[src/rtl/riio_vsup_pkg.sv]
// Shared types and defaults for the GF22FDX IO supply sequencer.
// Defines the sequencer state enum, default parameters and the fault index width helper.
package riio_vsup_pkg;

  typedef enum logic [2:0] {
    OFF,
    UP_SETTLE,
    UP_WAIT_PG,
    ON,
    DN_SETTLE,
    FAULT
  } vsup_state_e;

  localparam int VSUP_N_CH_DEF       = 4;
  localparam int VSUP_CNT_W_DEF      = 12;
  localparam int VSUP_SETTLE_CYC_DEF = 100;
  localparam int VSUP_TIMEOUT_CYC_DEF = 1000;

  // A single-channel build still needs a one-bit fault index port
  function automatic int vsup_ch_w(input int n);
    return (n > 1) ? $clog2(n) : 1;
  endfunction

endpackage

[src/rtl/riio_vsup_cnt.sv]
// Loadable saturating down/up counter shared by the settle and power-good timeout timers.
module riio_vsup_cnt
  import riio_vsup_pkg::*;
#(
  parameter int CNT_W = VSUP_CNT_W_DEF
) (
  input  logic             clk,
  input  logic             rst,
  input  logic             load,
  input  logic [CNT_W-1:0] load_val,
  input  logic             dec,
  input  logic             inc,
  output logic [CNT_W-1:0] count
);

  // Load wins over counting; both directions stop at their end values instead of wrapping
  always_ff @(posedge clk) begin
    if (rst) begin
      count <= '0;
    end else if (load) begin
      count <= load_val;
    end else if (dec && (count != '0)) begin
      count <= count - CNT_W'(1);
    end else if (inc && (count != '1)) begin
      count <= count + CNT_W'(1);
    end
  end

endmodule

[src/rtl/riio_vsup_seq.sv]
// Multi-channel IO supply sequencer: ascending power-up, descending power-down, isolation and fault capture.
// Optional power-good timeout during power-up is enabled by defining RIIO_VSUP_TIMEOUT_EN.
module riio_vsup_seq
  import riio_vsup_pkg::*;
#(
  parameter int N_CH        = VSUP_N_CH_DEF,
  parameter int CNT_W       = VSUP_CNT_W_DEF,
  parameter int SETTLE_CYC  = VSUP_SETTLE_CYC_DEF,
  parameter int TIMEOUT_CYC = VSUP_TIMEOUT_CYC_DEF
) (
  input  logic                         clk,
  input  logic                         rst,
  input  logic                         pwr_req_i,
  input  logic [N_CH-1:0]              pg_i,
  input  logic                         clr_fault_i,
  output logic [N_CH-1:0]              sw_en_o,
  output logic                         iso_o,
  output logic                         ready_o,
  output logic                         busy_o,
  output logic                         fault_o,
  output logic [vsup_ch_w(N_CH)-1:0]   fault_ch_o
);

  localparam int CH_W = vsup_ch_w(N_CH);
  localparam logic [CH_W-1:0]  CH_LAST   = CH_W'(N_CH - 1);
  localparam logic [CNT_W-1:0] SETTLE_LD = CNT_W'(SETTLE_CYC - 1);
`ifdef RIIO_VSUP_TIMEOUT_EN
  localparam logic [CNT_W-1:0] TO_LAST   = CNT_W'(TIMEOUT_CYC - 1);
`else
  localparam int timeout_unused = TIMEOUT_CYC;
`endif

  vsup_state_e       state_q, state_n;
  logic [CH_W-1:0]   ch_q, ch_n;
  logic [N_CH-1:0]   sw_en_q, sw_en_n;
  logic              fault_q, fault_n;
  logic [CH_W-1:0]   fault_ch_q, fault_ch_n;
  logic              iso_q, ready_q, busy_q;

  logic              cnt_load, cnt_dec, cnt_inc;
  logic [CNT_W-1:0]  cnt_load_val, cnt_q;
  logic [N_CH-1:0]   ch_mask;
  logic              pg_cur;
  logic [CH_W-1:0]   pg_low_idx;

  riio_vsup_cnt #(.CNT_W(CNT_W)) u_cnt (
    .clk      (clk),
    .rst      (rst),
    .load     (cnt_load),
    .load_val (cnt_load_val),
    .dec      (cnt_dec),
    .inc      (cnt_inc),
    .count    (cnt_q)
  );

  assign ch_mask = N_CH'(1) << ch_q;
  assign pg_cur  = |(pg_i & ch_mask);

  // Lowest-index channel whose power-good has dropped
  always_comb begin
    pg_low_idx = '0;
    for (int i = N_CH - 1; i >= 0; i--) begin
      if (!pg_i[i]) pg_low_idx = CH_W'(i);
    end
  end

  always_comb begin
    state_n      = state_q;
    ch_n         = ch_q;
    sw_en_n      = sw_en_q;
    fault_n      = fault_q;
    fault_ch_n   = fault_ch_q;
    cnt_load     = 1'b0;
    cnt_load_val = SETTLE_LD;
    cnt_dec      = 1'b0;
    cnt_inc      = 1'b0;

    case (state_q)
      OFF: begin
        if (pwr_req_i) begin
          sw_en_n  = N_CH'(1);
          ch_n     = '0;
          cnt_load = 1'b1;
          state_n  = UP_SETTLE;
        end
      end
      UP_SETTLE: begin
        if (!pwr_req_i) begin
          sw_en_n  = sw_en_q & ~ch_mask;
          cnt_load = 1'b1;
          state_n  = DN_SETTLE;
        end else if (cnt_q == '0) begin
          cnt_load     = 1'b1;
          cnt_load_val = '0;
          state_n      = UP_WAIT_PG;
        end else begin
          cnt_dec = 1'b1;
        end
      end
      UP_WAIT_PG: begin
        if (!pwr_req_i) begin
          sw_en_n  = sw_en_q & ~ch_mask;
          cnt_load = 1'b1;
          state_n  = DN_SETTLE;
        end else if (pg_cur) begin
          if (ch_q == CH_LAST) begin
            state_n = ON;
          end else begin
            ch_n     = ch_q + CH_W'(1);
            sw_en_n  = sw_en_q | (ch_mask << 1);
            cnt_load = 1'b1;
            state_n  = UP_SETTLE;
          end
`ifdef RIIO_VSUP_TIMEOUT_EN
        end else if (cnt_q == TO_LAST) begin
          sw_en_n    = '0;
          fault_n    = 1'b1;
          fault_ch_n = ch_q;
          state_n    = FAULT;
        end else begin
          cnt_inc = 1'b1;
`endif
        end
      end
      ON: begin
        // A supply collapsing while up outranks a simultaneous power-down request
        if (pg_i != '1) begin
          sw_en_n    = '0;
          fault_n    = 1'b1;
          fault_ch_n = pg_low_idx;
          state_n    = FAULT;
        end else if (!pwr_req_i) begin
          sw_en_n  = sw_en_q & ~(N_CH'(1) << CH_LAST);
          ch_n     = CH_LAST;
          cnt_load = 1'b1;
          state_n  = DN_SETTLE;
        end
      end
      DN_SETTLE: begin
        if (cnt_q == '0) begin
          if (ch_q != '0) begin
            ch_n     = ch_q - CH_W'(1);
            sw_en_n  = sw_en_q & ~(ch_mask >> 1);
            cnt_load = 1'b1;
          end else begin
            state_n = OFF;
          end
        end else begin
          cnt_dec = 1'b1;
        end
      end
      FAULT: begin
        if (clr_fault_i && !pwr_req_i) begin
          fault_n = 1'b0;
          state_n = OFF;
        end
      end
      default: begin
        sw_en_n = '0;
        state_n = OFF;
      end
    endcase
  end

  // Status outputs are registered from the next state so they change on the transition edge
  always_ff @(posedge clk) begin
    if (rst) begin
      state_q    <= OFF;
      ch_q       <= '0;
      sw_en_q    <= '0;
      fault_q    <= 1'b0;
      fault_ch_q <= '0;
      iso_q      <= 1'b1;
      ready_q    <= 1'b0;
      busy_q     <= 1'b0;
    end else begin
      state_q    <= state_n;
      ch_q       <= ch_n;
      sw_en_q    <= sw_en_n;
      fault_q    <= fault_n;
      fault_ch_q <= fault_ch_n;
      iso_q      <= (state_n != ON);
      ready_q    <= (state_n == ON);
      busy_q     <= (state_n == UP_SETTLE) || (state_n == UP_WAIT_PG) || (state_n == DN_SETTLE);
    end
  end

  assign sw_en_o    = sw_en_q;
  assign iso_o      = iso_q;
  assign ready_o    = ready_q;
  assign busy_o     = busy_q;
  assign fault_o    = fault_q;
  assign fault_ch_o = fault_ch_q;

endmodule
[config.mk]
export PLATFORM = asap7
export DESIGN_NAME = riio_vsup_seq
export DESIGN_NICKNAME = d
export VERILOG_FILES = /design/src/rtl/riio_vsup_pkg.sv /design/src/rtl/riio_vsup_cnt.sv /design/src/rtl/riio_vsup_seq.sv
export SDC_FILE = /design/constraint.sdc
export NUM_CORES = 1
export LEC_CHECK = 0
export BUFFER_PORTS_ARGS = -buffer_cell BUFx2_ASAP7_75t_R
export CORE_UTILIZATION = 40
export CORNER = BC
export CTS_BUF_LIST = BUFx2_ASAP7_75t_R BUFx4_ASAP7_75t_R BUFx8_ASAP7_75t_R
export DETAILED_ROUTE_END_ITERATION = 16
export GPL_TIMING_DRIVEN = 0
export PLACE_DENSITY = 0.66
export SYNTH_ARGS = -nofsm -noshare
export SYNTH_HDL_FRONTEND = slang
export SYNTH_SLANG_ARGS = --single-unit
export TNS_END_PERCENT = 10
[constraint.sdc]
# times in ps, capacitances in fF
create_clock -name clk -period 550 [get_ports clk]
set_clock_uncertainty 15 [all_clocks]
set_input_delay 82.5 -clock clk [delete_from_list [all_inputs] [get_ports clk]]
set_output_delay 82.5 -clock clk [all_outputs]
set_load 2 [all_outputs]
==> results.cfg <==
[clock_network]
cts_root_buf = BUFx2
cts_setup_buffers = 0
cts_made_buffers = 3
insertion_delay_ps = 40
cts.sinks = 27
clk_pin_slew_ps = 38
cts_tree = done
h-tree-depth = 1
cts_hold_buffers = 0
ctsResizeCount = 0
cts_max_path_buffers = 2

[flow_run]
drv_cap = 0

[floorplanning]
ios = 18
chipHeight_um = 10.3
initial_core_util_pct = 41.6
core_um2 = 66.9
rows = 30
fp.dieW_um = 10.3
dieArea_um2 = 107

[timing]
worst_pin_slew_ps = 52.7
finalSetupViolCount = 0
period_share_pct = 44.5
hold_violations = 0
rsz0062_at_grt = no
relSlewSlack_pct = 83.5
period_needed_ps = 245
fmax_mhz = 4080
fin_setup_tns_ps = 0
whs_ps = 28.3
drv_slew = 0

[synthesis]
yosysMostFrequentCell = DFFHQNx1
yosys_warnings = 1
synth_xor_xnor_area_share_pct = 6.44
synthSimpleGateAreaFrac_pct = 33.3
synth_fa_ha_area_share_pct = 0
syn_inst = 224
synthArstFlopShare_pct = 0
synth_commonest_cells = DFFHQNx1, INVx1, NAND2x1
yosysUniqueCellTypes = 39
synth_ff_type = DFFHQNx1
avgSynthCellArea_um2 = 0.124
synth-seq-cells = 27
synth_compound_area_share_pct = 22.2
syn_nets = 232
synth.top_cell.area_share_pct = 28.3
synth_area_um2 = 27.8
synth_comb_area_leader = simple AND/OR/NAND/NOR gates
ys_seq_area_share_pct = 28.3
ys_top_cells_by_area = DFFHQNx1, XNOR2x2, NAND2x1
synth_top_cell_by_area = DFFHQNx1

[placed_design]
postPlaceCellArea_um2 = 30.8
dp_hpwl_um = 391
dpl.cell_count = 301
place.gp.congestion = 0.531
io_buffers = 17

[critical_path]
r2r_end = u_cnt.count[10]$_SDFFE_PP0P_
path_class = flip-flop to flip-flop
crit_end = u_cnt.count[10]$_SDFFE_PP0P_
rrSetupSlack_ps = 305
worstSetupStartpointType = flip-flop
r2r-start = state_q[0]$_SDFF_PP0_
cp_data_arrival_time_ps = 265
critPathLaunch = state_q[0]$_SDFF_PP0_
rr_worst_depth = 6
crit_path_end_kind = flip-flop
crit_fanout = 9
crit_required_ps = 570

[drt]
firstDrtPassIters = 4
vias = 2027
wl_m3_um = 243
routed_wl_um = 517
m4_wirelength_um = 56
routed_wire_length_per_instance_um = 1.70
drc = 0
drtIter0Drc = 60
ant_nets = 0
viasPerCell = 6.65
drt-m2-wl_um = 211

[global_routing]
grt_overflow = 0
grt_pass1_wl_um = 840
grtUsageTotal_pct = 5.93
grt_max_degree = 17
grt_pass1_vias = 1816

[min_path]
min_path_type = flip-flop to flip-flop

[outcome]
status = complete, no violations

[layout]
finalNetCount = 254
postLayoutCoreUtil_pct = 46.5
ff_latch_area_um2 = 7.87
drive_above_1_share_pct = 38.8
final_cells = 305
n_antenna_cell = 0
fill_cells = 347
layout-area-overhead-vs-synth_pct = 11.8
final_area_um2 = 31.1
multi_input_area_um2 = 17.2

[pwr]
p_per_area_mw_per_mm2 = 7550
power.leakage_nw = 21.2
ir_worst_vdd_uv = 1790
-- final cells by class --
class / count / area share [%]
sequential: 27 / 25.3
buffer: 13 / 4.92
tap: 60 / 5.62
multi-input combinational: 159 / 55.3
inverter: 25 / 3.89
clock buffer: 3 / 0.703
clock inverter: 1 / 0.281
timing repair buffer: 17 / 3.98
-- worst min-delay path by stage --
stage | cells after the start | end | startpoint | slack, ps
final | 2 | u_cnt.count[11]$_SDFFE_PP0P_ | u_cnt.count[11]$_SDFFE_PP0P_ | 28
after global placement | 2 | u_cnt.count[11]$_SDFFE_PP0P_ | u_cnt.count[11]$_SDFFE_PP0P_ | 26
after detailed placement | 2 | u_cnt.count[11]$_SDFFE_PP0P_ | u_cnt.count[11]$_SDFFE_PP0P_ | 26
after CTS | 2 | u_cnt.count[11]$_SDFFE_PP0P_ | u_cnt.count[11]$_SDFFE_PP0P_ | 29
after floorplan | 2 | u_cnt.count[11]$_SDFFE_PP0P_ | u_cnt.count[11]$_SDFFE_PP0P_ | 25
after global routing | 2 | u_cnt.count[11]$_SDFFE_PP0P_ | u_cnt.count[11]$_SDFFE_PP0P_ | 31
-- flip-flops by register name, summed over array words and instances, names as in the netlist --
signal	count
busy_o	1
fault_ch_o	2
iso_o	1
fault_o	1
ready_o	1
ch_q	2
sw_en_o	4
state_q	3
u_cnt.count	12
-- stage by stage --
stage / setup WS (ps) / power, W
floorplan: 296 / 0.000190
CTS: 307 / 0.000236
global route: 302 / 0.000242
finish: 305 / 0.000235
detailed placement: 269 / 0.000203
global placement: 268 / 0.000203
-- cell families (layout without fill, tap and decap cells) --
logic type | after synthesis | in the layout
and+or+nand+nor | 95 | 95
xor gates and xnor gates | 11 | 11
buffers and inverters | 38 | 59
AOI/OAI and AO/OA | 53 | 53
DFF | 27 | 27
-- power breakdown --
group	total [W]	switching (W)	internal, W
combinational	0.000107	0.0000538	0.0000532
sequential	0.0000936	0.00000747	0.0000861
clock	0.0000343	0.0000254	0.00000892
-- worst max-delay path: stages, from the launching register on --
cell and delay, ps:
DFFHQNx1 60, INVx1 36, AND4x2 40, OA211x2 27, AND3x1 24, XNOR2x2 24, AND2x4 13
-- cell usage in the layout (no fill, tap or decap), drive strengths merged, types with 4 or more instances in the layout --
cell type | netlist | final
AND3 | 14 | 14
AOI21 | 5 | 5
INV | 25 | 26
OA21 | 10 | 10
AO221 | 5 | 5
AND4 | 12 | 12
NAND2 | 16 | 16
OR3 | 7 | 7
XNOR2 | 11 | 11
AND5 | 4 | 4
AND2 | 13 | 13
AO21 | 12 | 12
BUF | 13 | 33
OR2 | 4 | 4
DFFHQN | 27 | 27
OA211 | 11 | 11
OR4 | 9 | 9
NOR2 | 12 | 12
OAI21 | 4 | 4
-- layer usage --
layer	up-vias	GRT usage, %	part of all wire (%)
M3	113	11.7	47
M2	1065	13.7	41
M4	12	2.58	11
M7	-	0	0
M6	0	0	0
M1	837	-	-
M5	0	0.701	1.2
Power figures use the tool's default switching activity.
